File: config.mk
export PLATFORM = asap7
export DESIGN_NAME = mem_bist
export DESIGN_NICKNAME = d
export VERILOG_FILES = /design/src/rtl/mem_bist.sv
export SDC_FILE = /design/constraint.sdc
export NUM_CORES = 1
export LEC_CHECK = 0
export ABC_AREA = 1
export BUFFER_PORTS_ARGS = -buffer_cell BUFx4_ASAP7_75t_R
export CAP_MARGIN = 15
export CORE_UTILIZATION = 26
export CORNER = BC
export CTS_CLUSTER_DIAMETER = 50
export CTS_CLUSTER_SIZE = 25
export DETAILED_ROUTE_END_ITERATION = 12
export HOLD_SLACK_MARGIN = 15.0
export PLACE_DENSITY = 0.53
export SYNTH_ARGS = -nofsm -noshare
export SYNTH_HDL_FRONTEND = slang
export SYNTH_SLANG_ARGS = --single-unit
File: constraint.sdc
# times in ps, capacitances in fF
create_clock -name clk -period 430 [get_ports clk]
set_input_delay 43 -clock clk [delete_from_list [all_inputs] [get_ports clk]]
set_output_delay 43 -clock clk [all_outputs]
set_load 2 [all_outputs]
File: src/rtl/mem_bist.sv
// mem_bist: March-style memory self test (ascending write P, read P / write ~P, descending read ~P)
// with pass/fail reporting, saturating error count and first-failure capture.
module mem_bist #(
    parameter int depth = 8,
    parameter int a_w   = $clog2(depth),
    parameter int d_w   = 32,
    parameter int b_c   = 4,
    parameter int e_w   = 8
) (
    input  logic           clk,
    input  logic           resetn,
    input  logic           start,
    input  logic [d_w-1:0] pat,
    output logic [a_w-1:0] addr,
    output logic [b_c-1:0] we,
    output logic [d_w-1:0] wd,
    input  logic [d_w-1:0] rd,
    output logic           busy,
    output logic           done,
    output logic           pass,
    output logic [e_w-1:0] err_cnt,
    output logic [a_w-1:0] fail_addr,
    output logic [d_w-1:0] fail_exp,
    output logic [d_w-1:0] fail_got
);
    localparam logic [2:0] IDLE = 3'd0, W0 = 3'd1, R0 = 3'd2, W1 = 3'd3, R1 = 3'd4, DONE = 3'd5;
    localparam logic [a_w-1:0] LAST = a_w'(depth - 1);

    logic [2:0]     state_q, state_d;
    logic [a_w-1:0] addr_q, addr_d, fail_addr_q, fail_addr_d;
    logic [d_w-1:0] pat_q, pat_d, fail_exp_q, fail_exp_d, fail_got_q, fail_got_d, exp_w;
    logic [e_w-1:0] err_cnt_q, err_cnt_d;
    logic           pass_q, pass_d, at_last, at_zero, miss;

    always_comb begin
        state_d     = state_q;
        addr_d      = addr_q;
        pat_d       = pat_q;
        err_cnt_d   = err_cnt_q;
        fail_addr_d = fail_addr_q;
        fail_exp_d  = fail_exp_q;
        fail_got_d  = fail_got_q;
        pass_d      = pass_q;
        at_last     = addr_q == LAST;
        at_zero     = addr_q == '0;
        exp_w       = state_q == R0 ? pat_q : ~pat_q;
        miss        = (state_q == R0 || state_q == R1) && rd != exp_w;
        case (state_q)
            IDLE: if (start) begin
                state_d     = W0;
                pat_d       = pat;
                addr_d      = '0;
                err_cnt_d   = '0;
                fail_addr_d = '0;
                fail_exp_d  = '0;
                fail_got_d  = '0;
                pass_d      = 1'b0;
            end
            W0: begin
                state_d = at_last ? R0 : W0;
                addr_d  = at_last ? '0 : addr_q + 1'b1;
            end
            R0: state_d = W1;
            W1: begin
                state_d = at_last ? R1 : R0;
                addr_d  = at_last ? addr_q : addr_q + 1'b1;
            end
            R1: begin
                state_d = at_zero ? DONE : R1;
                addr_d  = at_zero ? addr_q : addr_q - 1'b1;
            end
            default: state_d = IDLE;
        endcase
        // only the first mismatch of a run is captured; the count then saturates
        if (miss) begin
            err_cnt_d = err_cnt_q == '1 ? err_cnt_q : err_cnt_q + 1'b1;
            if (err_cnt_q == '0) begin
                fail_addr_d = addr_q;
                fail_exp_d  = exp_w;
                fail_got_d  = rd;
            end
        end
        if (state_q == R1 && at_zero)
            pass_d = err_cnt_d == '0;
    end

    always_ff @(posedge clk or negedge resetn) begin
        if (!resetn) begin
            state_q     <= IDLE;
            addr_q      <= '0;
            pat_q       <= '0;
            err_cnt_q   <= '0;
            fail_addr_q <= '0;
            fail_exp_q  <= '0;
            fail_got_q  <= '0;
            pass_q      <= 1'b0;
        end else begin
            state_q     <= state_d;
            addr_q      <= addr_d;
            pat_q       <= pat_d;
            err_cnt_q   <= err_cnt_d;
            fail_addr_q <= fail_addr_d;
            fail_exp_q  <= fail_exp_d;
            fail_got_q  <= fail_got_d;
            pass_q      <= pass_d;
        end
    end

    assign addr      = addr_q;
    assign we        = {b_c{state_q == W0 || state_q == W1}};
    assign wd        = state_q == W0 ? pat_q : state_q == W1 ? ~pat_q : '0;
    assign busy      = state_q == W0 || state_q == R0 || state_q == W1 || state_q == R1;
    assign done      = state_q == DONE;
    assign pass      = pass_q;
    assign err_cnt   = err_cnt_q;
    assign fail_addr = fail_addr_q;
    assign fail_exp  = fail_exp_q;
    assign fail_got  = fail_got_q;
endmodule

==> results of run 1 <==
-- placed cells by master, fill, tap and decap left out, types with 16 or more instances in the layout --
cell type	count
BUFx2	102
NOR2x1	43
BUFx10	16
DFFASRHQNx1	114
NAND2x1	113
NAND3x1	23
AND3x1	141
TIEHIx1	114
OAI21x1	55
BUFx4	184
NOR3x1	21
AO21x1	139
XOR2x2	25
INVx1	163
-- registers in the layout, summed over array words and instances (netlist names) --
name,flops
fail_exp,32
fail_got,32
pat_q,32
err_cnt,8
addr,3
fail_addr,3
state_q,3
pass,1
-- Yosys cell counts, types with 9 or more instances --
library cell	instances	share of area (%)
XNOR2x2	12	1.6
NOR2x1	43	3.2
NAND3x1	23	3.1
XOR2x2	25	3.4
NOR3x1	21	2.9
AO21x1	139	10
BUFx2	38	2.4
NAND2x1	113	8.4
INVx1	164	6.1
OAI21x1	55	5.5
BUFx3	9	0.67
AND3x1	141	11
DFFASRHQNx1	114	37
-- report_power, final --
group	internal, mW	leakage [nW]	switching [mW]	total [mW]
Sequential	0.611	12.5	0.147	0.758
Clock	0.271	4.58	0.204	0.475
Combinational	1.10	68.2	1.11	2.21
-- worst max-delay path: cells and delay by family, from the launching register on --
family	cells	cell delay, ps
DFF	1	62
buffers and inverters	3	82
AOI/OAI and AO/OA	4	74
and+or+nand+nor	8	128
-- cell families (layout without fill, tap and decap cells) --
logic type	Yosys count	after routing	share of synthesized area, %
buffers and inverters	225	496	10.63
AO/OA/AOI/OAI	214	214	17.96
other	1	114	0.03724
AND/OR/NAND/NOR	357	357	29.52
XOR/XNOR	37	37	5.053
flip-flops	114	114	36.80
-- metal layers --
layer | wire [µm] | share of wire (%) | up-vias
M7 | 0 | 0 | -
M6 | 0 | 0 | 0
M5 | 109 | 3.2 | 0
M4 | 265 | 7.8 | 114
M3 | 1525 | 45 | 527
M2 | 1515 | 44 | 5307
M1 | - | - | 3678
-- worst min path at each step --
| stage | to | slack [ps] | cells after the start |
|---|---|---|---|
| 2_1_floorplan | addr[0] | 26 | 0 |
| 3_3_place_gp | err_cnt[7] | 47 | 1 |
| 3_5_place_dp | err_cnt[7] | 48 | 1 |
| 4_1_cts | pat_q[5] | 15 | 4 |
| 5_1_grt | pat_q[14] | 15 | 4 |
| 6_report | pat_q[5] | 19 | 4 |
-- metrics by stage --
step,setup WS (ps),total power [mW]
after CTS,12.56,3.470
final,-4.384,3.446
after global routing,2.704,3.588
after floorplan,110.1,2.410
after global placement,22.63,2.964
after detailed placement,17.17,2.970
-- area by class of cell --
type	instances	area (µm²)	share of cell area, %
Clock inverter	13	1.196	0.7721
Sequential cell	114	43.22	27.91
Tie cell	114	4.986	3.220
Timing Repair Buffer	299	28.12	18.16
Multi-Input combinational cell	608	61.70	39.85
Clock buffer	19	3.835	2.476
Inverter	165	7.246	4.679
Tap cell	156	4.549	2.938
-- what timing repair did --
action,in CTS,in global routing
hold buffers,101,1
endpoints found under the setup margin,0,51
resized for setup,0,2
endpoints found under the hold margin,116,1
==> out/qor.yml, run 1 <==
run_status:
  status: "finished, violations left"
  violations: "setup timing"
setup_path:
  reg2reg_slack_ps: -4
  crit_path_frequent_cell: "NAND2x1"
  r2r-end: "fail_got[10]"
  reg2regPathDepth: 15
  setup.worst_path.start: "state_q[0]"
  cp.required_ps: 479
  r2r_start: "state_q[0]"
  crit_path_end_kind: "register"
  crit_path_start_kind: "register"
  path_cells: "NAND2x2, BUFx6f, OAI21x1, INVx1, OAI21x1, NAND2x1, NAND2x1, NOR2x1, NAND2x1, NOR2x1, AOI21x1, NAND2x2, BUFx4f, AND3x1, AO21x1"
  crit_arrival_ps: 483
  criticalPathCategory: "reg2reg"
  crit_fanout: 67
  cp-endpoint: "fail_got[10]"
  slowest_delay_ps: 62
  worst_path_max_delay_cell: "DFFASRHQNx1"
worst_hold_path:
  hp-start: "pat[5]"
  hp-class: "in2reg"
clock_tree:
  cts_tree: "done"
  root_buffer: "BUFx4"
  htree_levels: 4
  path_clk_slew_ps: 12
  clock_latency_ps: 63
  clock-sinks: 114
  cts_buffers: 17
  clock_path_buffers: 2
  cts_setup_buffers: 0
final_layout:
  area_delta_synth_final_pct: 31.86
  fillers: 2244
  fin_util_pct: 34.65
  num_antenna_cells: 0
  fin_nets: 1386
  final_layout_size_suffix_gt1_share_pct: 29.13
  design_area_um2: 154.9
  stdcell_count: 1488
global_route:
  grt_start_max_net_pins: 68
  m2_usage_pct: 19.20
  grt_use_m3_pct: 14.11
  grtUsageTotal_pct: 7.683
  grt_pass1_vias: 8812
  gr-total-overflow: 0
  m4_usage_pct: 2.415
  grt.busiest_layer: "M2"
  grt_pass1_wl_um: 5061
placement:
  gp_congestion: 0.5571
  post_dp_cell_area_um2: 142.4
  place_hpwl_um: 2553
  dp_cells: 1354
  io_buffer_count: 183
routing:
  firstDrtPassIters: 4
  ant_nets: 0
  wl_per_cell_um: 2.296
  drt_drc_violations_left: 0
  drt_iter0_drc: 280
  vias_per_cell: 6.469
  drt-total-wl_um: 3416
  num_vias: 9626
floorplanning:
  initial_utilization_pct: 26.28
  design.core.area_um2: 446.9
  die_height_um: 23.25
  rows: 78
  ioPinCount: 184
  die_w_um: 23.25
  die-area_um2: 540.7
pwr:
  cellPowerDensity_mw_per_mm2: 22250
  ir_drop_uv: 4617
  power_leakage_nw: 85.27
timing:
  rsz0062_at_grt: "false"
  worst_pin_slew_ps: 146.6
  relSlewSlack_pct: 54.20
  fin_crit_sh_pct: 101.0
  hold_violations: 0
  fin_crit_ps: 434.4
  fmax_ghz: 2.302
  worst_slack_ps: -4.384
  setup-violations-final: 17
  slew_viol_final: 0
  whs_ps: 18.77
  skew_ps: 3.835
  tns_ps: -46.17
synthesis:
  async_flop_share_pct: 100.0
  ys_warn_count: 1
  ys_seq_area_share_pct: 36.80
  syn_area_um2: 117.4
  syn-instance-count: 948
  ys_types: 31
  ys_ff_latch: 114
  synth_flop_cell: "DFFASRHQNx1"
  synth_area_per_cell_um2: 0.1239
flow_run:
  maxCapViolCount: 0
Note: power is estimated with default switching activity, not from simulation.
==> run 2, diff against run 1 <==
--- a/config.mk
+++ b/config.mk
@@ -5,7 +5,6 @@
 export SDC_FILE = /design/constraint.sdc
 export NUM_CORES = 1
 export LEC_CHECK = 0
-export ABC_AREA = 1
 export BUFFER_PORTS_ARGS = -buffer_cell BUFx4_ASAP7_75t_R
 export CAP_MARGIN = 15
 export CORE_UTILIZATION = 26
==> run 2 against run 1 <==
Net effect: the run now ends clean; sequential power is 3.3% higher; worst setup slack better by 26 ps; critical path type unchanged; largest power group unchanged; final cell count is 9.9% lower; via count is 6.8% lower; utilization is 1.0 points higher; total power is 4.3% lower; die area is 7.1% lower; largest cell class unchanged.
==> out/qor.yml, run 2 <==
run_status:
  status: "completed"
synthesis:
  synth_flop_cell: "DFFASRHQNx1"
  async_flop_share_pct: 100.0
  ys_seq_area_share_pct: 39.87
  yosys.area.top_type: "DFFASRHQNx1"
  yosys-top-cells-area: "DFFASRHQNx1 40%, AND3x1 9.0%, XNOR2x2 7.0%"
  synth_area_per_cell_um2: 0.1374
  netlist_top_cells_count: "114 x DFFASRHQNx1, 112 x AND3x1, 107 x INVx1"
  ys_ff_latch: 114
  syn_area_um2: 108.4
  syn-instance-count: 789
  ys_types: 40
  ys_warn_count: 1
  yosysTopAreaCellShare_pct: 39.87
  yosysMostFrequentCell: "DFFASRHQNx1"
final_layout:
  layout_common_cells: "184 x BUFx4, 129 x BUFx2, 114 x DFFASRHQNx1, 114 x TIEHIx1, 112 x AND3x1"
  area_delta_synth_final_pct: 35.58
  mostFrequentLayoutCell: "BUFx4"
  num_antenna_cells: 0
  fin_nets: 1246
  final_layout_size_suffix_gt1_share_pct: 44.25
clock_tree:
  htree_levels: 4
  clock_latency_ps: 64
  clock_path_buffers: 2
  cts_tree: "done"
  clock-sinks: 114
  cts_buffers: 17
  cts_setup_buffers: 0
  root_buffer: "BUFx4"
  path_clk_slew_ps: 11
timing:
  slew_viol_final: 0
  fin_crit_sh_pct: 94.92
  relSlewSlack_pct: 16.75
  fmax_ghz: 2.450
  worst_pin_slew_ps: 266.4
  skew_ps: 5.301
  rsz0062_at_grt: "false"
  hold_violations: 0
  tns_ps: 0
  setup-violations-final: 0
  fin_crit_ps: 408.1
  whs_ps: 19.60
setup_path:
  critPathTopFamily: "simple AND/OR/NAND/NOR gates"
  reg2regPathDepth: 10
  r2r-end: "fail_exp[17]"
  criticalPathCategory: "reg2reg"
  crit_arrival_ps: 456
  cp.required_ps: 478
  crit_fanout: 57
  crit_buf_inv: 2
  path_cells: "AND2x4, NAND2x1, BUFx3, AOI21x1, OAI21x1, OR5x1, OA21x2, AND3x2, BUFx6f, AO21x2"
  r2r_start: "state_q[0]"
  slowest_delay_ps: 61
  crit_path_start_kind: "register"
  crit_path_end_kind: "register"
  worst_path_max_delay_cell: "DFFASRHQNx1"
  reg2reg_slack_ps: 22
floorplanning:
  die-area_um2: 502.5
  die_height_um: 22.42
  design.core.area_um2: 412.3
  initial_utilization_pct: 26.29
  rows: 75
  ioPinCount: 184
  die_w_um: 22.42
global_route:
  grt_start_max_net_pins: 99
  grt_pass1_vias: 8159
  grtUsageTotal_pct: 7.792
  gr-total-overflow: 0
  grt_pass1_wl_um: 4769
pwr:
  seq_power_share_pct: 23.7
  combPwrFrac_pct: 61.3
  power_leakage_nw: 83.81
  ir_drop_uv: 4367
  cellPowerDensity_mw_per_mm2: 22440
  p_switching_mw: 1.200
  p_int_mw: 2.097
  switching_share_pct: 36.39
  power_frac_clock_pct: 14.9
routing:
  drt_drc_violations_left: 0
  wl_per_cell_um: 2.427
  firstDrtPassIters: 4
  drt-total-wl_um: 3255
  num_vias: 8973
  vias_per_cell: 6.691
  drt_iter0_drc: 218
  ant_nets: 0
placement:
  io_buffer_count: 183
  place_hpwl_um: 2281
  gp_congestion: 0.5633
flow_run:
  maxCapViolCount: 0
worst_hold_path:
  hold-path-endpoint: "pat_q[21]"
  hp-class: "in2reg"
  hp-start: "start"
  whs_path_depth: 3
## run 2: cell types whose count changed in the layout (fill, tap and decap cells not counted), moves of 23 or more
cell,delta
INVx1,-56
AO21x1,-57
AND3x1,-29
OAI21x1,-46
NAND2x1,-97
NAND3x1,-23
BUFx2,+27
AO21x2,+30
XNOR2x2,+35
## run 2: cells by family after synthesis
kind of cell / synth area share [%]
AND/OR/NAND/NOR: 18.64
AO/OA/AOI/OAI: 18.71
buffers and inverters: 9.268
flip-flops: 39.87
XOR/XNOR: 13.47
other: 0.04036
## run 2: final cells by class
type	count	area, µm²
repair buffers	323	29.29
well taps	150	4.374
tie cells	114	4.986
clock buffers	24	4.666
flip-flops and latches	114	43.22
clock inverters	7	0.5395
inverters	108	4.739
fillers	2014	265.3
multi-input cells	501	55.14
## run 2: timing repair
| item | CTS | global route |
|---|---|---|
| resized for setup | 0 | 0 |
| hold endpoints to repair | 67 | 1 |
| hold buffers | 127 | 1 |
## run 2: power by group through the flow
| stage | clock (mW) | sequential [mW] | combinational (mW) |
|---|---|---|---|
| 6_report | 0.492 | 0.783 | 2.02 |
| 5_1_grt | 0.516 | 0.797 | 2.11 |
| 4_1_cts | 0.502 | 0.786 | 2.04 |
| 3_5_place_dp | 0 | 0.794 | 2.01 |
| 3_3_place_gp | 0 | 0.793 | 2.00 |
| 2_1_floorplan | 0 | 0.723 | 1.53 |
## run 2: per-layer routing
layer | vias to the layer above | GRT usage (%) | wire (µm)
M5 | 0 | 2.050 | 93
M6 | 0 | 0 | 0
M7 | - | 0 | 0
M4 | 115 | 2.466 | 276
M2 | 5003 | 18.62 | 1352
M1 | 3289 | - | -
M3 | 566 | 15.04 | 1533
## run 2: per-stage QoR
step	setup WS (ps)	instance area, µm²	utilization [%]	power (mW)	cells
2_1_floorplan	128.4	113.3	-	2.251	902
3_3_place_gp	50.00	132.4	32.12	2.797	1182
3_5_place_dp	47.75	132.4	32.12	2.799	1182
4_1_cts	45.06	146.9	35.63	3.328	1340
5_1_grt	13.28	147.0	35.65	3.423	1341
6_report	21.86	147.0	35.65	3.297	1341
## run 2: worst max path at each step
stage	start	end	slack, ps	cells past startpoint
finish	state_q[0]	fail_exp[17]	22	10
global route	state_q[0]	fail_exp[17]	13	10
CTS	state_q[0]	fail_exp[17]	45	10
detailed placement	state_q[0]	fail_exp[17]	48	10
global placement	state_q[2]	fail_got[15]	50	11
floorplan	state_q[0]	fail_exp[11]	128	13
## run 2: worst reg2reg max path: stages, from the launching register on
cell,delay [ps]
DFFASRHQNx1,61
AND2x4,31
NAND2x1,54
BUFx3,37
AOI21x1,18
OAI21x1,7
OR5x1,25
OA21x2,28
AND3x2,39
BUFx6f,30
AO21x2,62
==> run 3, diff against run 2 <==
--- a/config.mk
+++ b/config.mk
@@ -14,6 +14,7 @@
 export DETAILED_ROUTE_END_ITERATION = 12
 export HOLD_SLACK_MARGIN = 15.0
 export PLACE_DENSITY = 0.53
+export SLEW_MARGIN = 20
 export SYNTH_ARGS = -nofsm -noshare
 export SYNTH_HDL_FRONTEND = slang
 export SYNTH_SLANG_ARGS = --single-unit
==> constraint.sdc (replaced) <==
# times in ps, capacitances in fF
create_clock -name clk -period 440 [get_ports clk]
set_input_delay 44 -clock clk [delete_from_list [all_inputs] [get_ports clk]]
set_output_delay 44 -clock clk [all_outputs]
set_load 2 [all_outputs]
==> run 3 against run 2 <==
Net effect: die area stayed put; via count grew 0.20%; first-iteration DRC count decreased by 22%; worst setup slack better by 5.1 ps; critical path type unchanged; clock power grew 3%; total power down 1.2%; wire length grew 1.0%; fmax decreased by 1.2%.
==> out/qor.yml, run 3 (same netlist as run 2, synthesis figures left out) <==
floorplanning:
  rows: 75
  ioPinCount: 184
  die_w_um: 22.42
  die_height_um: 22.42
  design.core.area_um2: 412.3
  die-area_um2: 502.5
  initial_utilization_pct: 26.29
pwr:
  p_int_mw: 2.091
  power_frac_clock_pct: 15.5
  switching_share_pct: 35.79
  cellPowerDensity_mw_per_mm2: 21890
  p_switching_mw: 1.166
  combPwrFrac_pct: 60.9
  ir_drop_uv: 4427
  seq_power_share_pct: 23.6
  power_leakage_nw: 85.23
setup_path:
  crit_path_frequent_cell: "BUFx3"
  setup.worst_path.start: "state_q[0]"
  crit_buf_inv: 2
  reg2regPathDepth: 10
  cp-endpoint: "fail_addr[2]"
  crit_path_end_kind: "register"
  r2r_start: "state_q[0]"
  crit_arrival_ps: 464
  slowest_delay_ps: 64
  critPathTopFamily: "simple AND/OR/NAND/NOR gates"
  worst_path_max_delay_cell: "DFFASRHQNx1"
  path_cells: "AND2x4, NAND2x1, BUFx3, AOI21x1, OAI21x1, OR5x1, OA21x2, AND3x2, BUFx3, AO21x1"
  crit_path_start_kind: "register"
  r2r-end: "fail_addr[2]"
  cp.required_ps: 491
  reg2reg_slack_ps: 27
  worst-path-stages: 10
  crit_fanout: 33
  criticalPathCategory: "reg2reg"
timing:
  whs_ps: 19.26
  tns_ps: 0
  skew_ps: 9.089
  fmax_ghz: 2.421
  fin_crit_sh_pct: 93.86
  relSlewSlack_pct: 59.22
  hold_violations: 0
  setup-violations-final: 0
  slew_viol_final: 0
  worst_pin_slew_ps: 130.5
  rsz0062_at_grt: "false"
  fin_crit_ps: 413.0
placement:
  place_hpwl_um: 2315
  gp_congestion: 0.5626
  post_dp_cell_area_um2: 132.4
  dp_cells: 1183
  io_buffer_count: 183
routing:
  drt_drc_violations_left: 0
  wl_per_cell_um: 2.427
  firstDrtPassIters: 4
  wl_m4_um: 257
  drt-m2-wl_um: 1345
  drt-total-wl_um: 3288
  num_vias: 8991
  m3_length_um: 1575
  vias_per_cell: 6.635
  drt_iter0_drc: 170
  ant_nets: 0
final_layout:
  fin_nets: 1260
  mostFrequentLayoutCell: "BUFx4"
  layout_common_cells: "184 x BUFx4, 143 x BUFx2, 114 x DFFASRHQNx1, 114 x TIEHIx1, 112 x AND3x1"
  num_antenna_cells: 0
  final_layout_size_suffix_gt1_share_pct: 44.90
  stdcell_count: 1355
  design_area_um2: 148.8
  area_delta_synth_final_pct: 37.25
global_route:
  grt_pass1_wl_um: 4871
  grtUsageTotal_pct: 7.941
  grt_pass1_vias: 8291
  gr-total-overflow: 0
  grt_start_max_net_pins: 100
clock_tree:
  path_clk_slew_ps: 11
  ctsResizeCount: 0
  clock_latency_ps: 68
  cts_tree: "done"
  cts_buffers: 17
  cts_setup_buffers: 0
  root_buffer: "BUFx4"
  clock-sinks: 114
  htree_levels: 4
  cts_hold_buf: 126
  clock_path_buffers: 2
run_status:
  status: "completed"
flow_run:
  maxCapViolCount: 0
worst_hold_path:
  hp-class: "in2reg"
run 3: changes by cell type in the layout (fill, tap and decap cells not counted):
cell	delta
BUFx8	+2
INVx3	-4
BUFx16f	+2
BUFx3	+2
BUFx2	+14
BUFx12	+1
INVx4	-2
BUFx6f	-1
run 3: worst min path at each step:
stage                           from  cells past startpoint         end  slack [ps]
after global placement    err_cnt[0]                      1  err_cnt[0]          50
after detailed placement  err_cnt[0]                      1  err_cnt[0]          51
after CTS                      start                      3   pat_q[21]          16
after global routing          pat[0]                      4    pat_q[0]          15
final                         pat[0]                      4    pat_q[0]          19
after floorplan               resetn                      0     addr[0]          27
run 3: through the flow:
stage | power (mW) | utilization (%) | setup WS [ps]
after floorplan | 2.200 | - | 138.4
after global placement | 2.736 | 32.13 | 42.35
after detailed placement | 2.740 | 32.13 | 41.74
after CTS | 3.280 | 35.70 | 39.19
after global routing | 3.382 | 36.08 | 15.92
final | 3.257 | 36.08 | 27.00
run 3: worst reg2reg max path: stages (launching register included):
cell	delay (ps)
DFFASRHQNx1	64
AND2x4	34
NAND2x1	49
BUFx3	41
AOI21x1	18
OAI21x1	8
OR5x1	25
OA21x2	28
AND3x2	44
BUFx3	40
AO21x1	47
run 3: layout make-up:
type / count / area [µm²]
Timing Repair Buffer: 337 / 30.76
Sequential cell: 114 / 43.22
Tap cell: 150 / 4.374
Multi-Input combinational cell: 501 / 55.14
Tie cell: 114 / 4.986
Clock buffer: 30 / 5.468
Clock inverter: 1 / 0.07290
Fill cell: 2041 / 263.5
Inverter: 108 / 4.739
run 3: power groups by stage:
stage / logic, mW / clock network, mW / registers (mW)
floorplan: 1.49 / 0 / 0.707
global placement: 1.96 / 0 / 0.777
detailed placement: 1.96 / 0 / 0.778
CTS: 1.99 / 0.514 / 0.771
global route: 2.07 / 0.529 / 0.782
finish: 1.98 / 0.506 / 0.767
run 3: routing by layer:
| layer | up-vias | share of wire, % | track usage (%) |
|---|---|---|---|
| M1 | 3317 | - | - |
| M2 | 5052 | 41 | 18.28 |
| M3 | 505 | 48 | 15.54 |
| M4 | 117 | 7.8 | 2.742 |
| M5 | 0 | 3.3 | 2.313 |
| M6 | 0 | 0 | 0 |
| M7 | - | 0 | 0 |
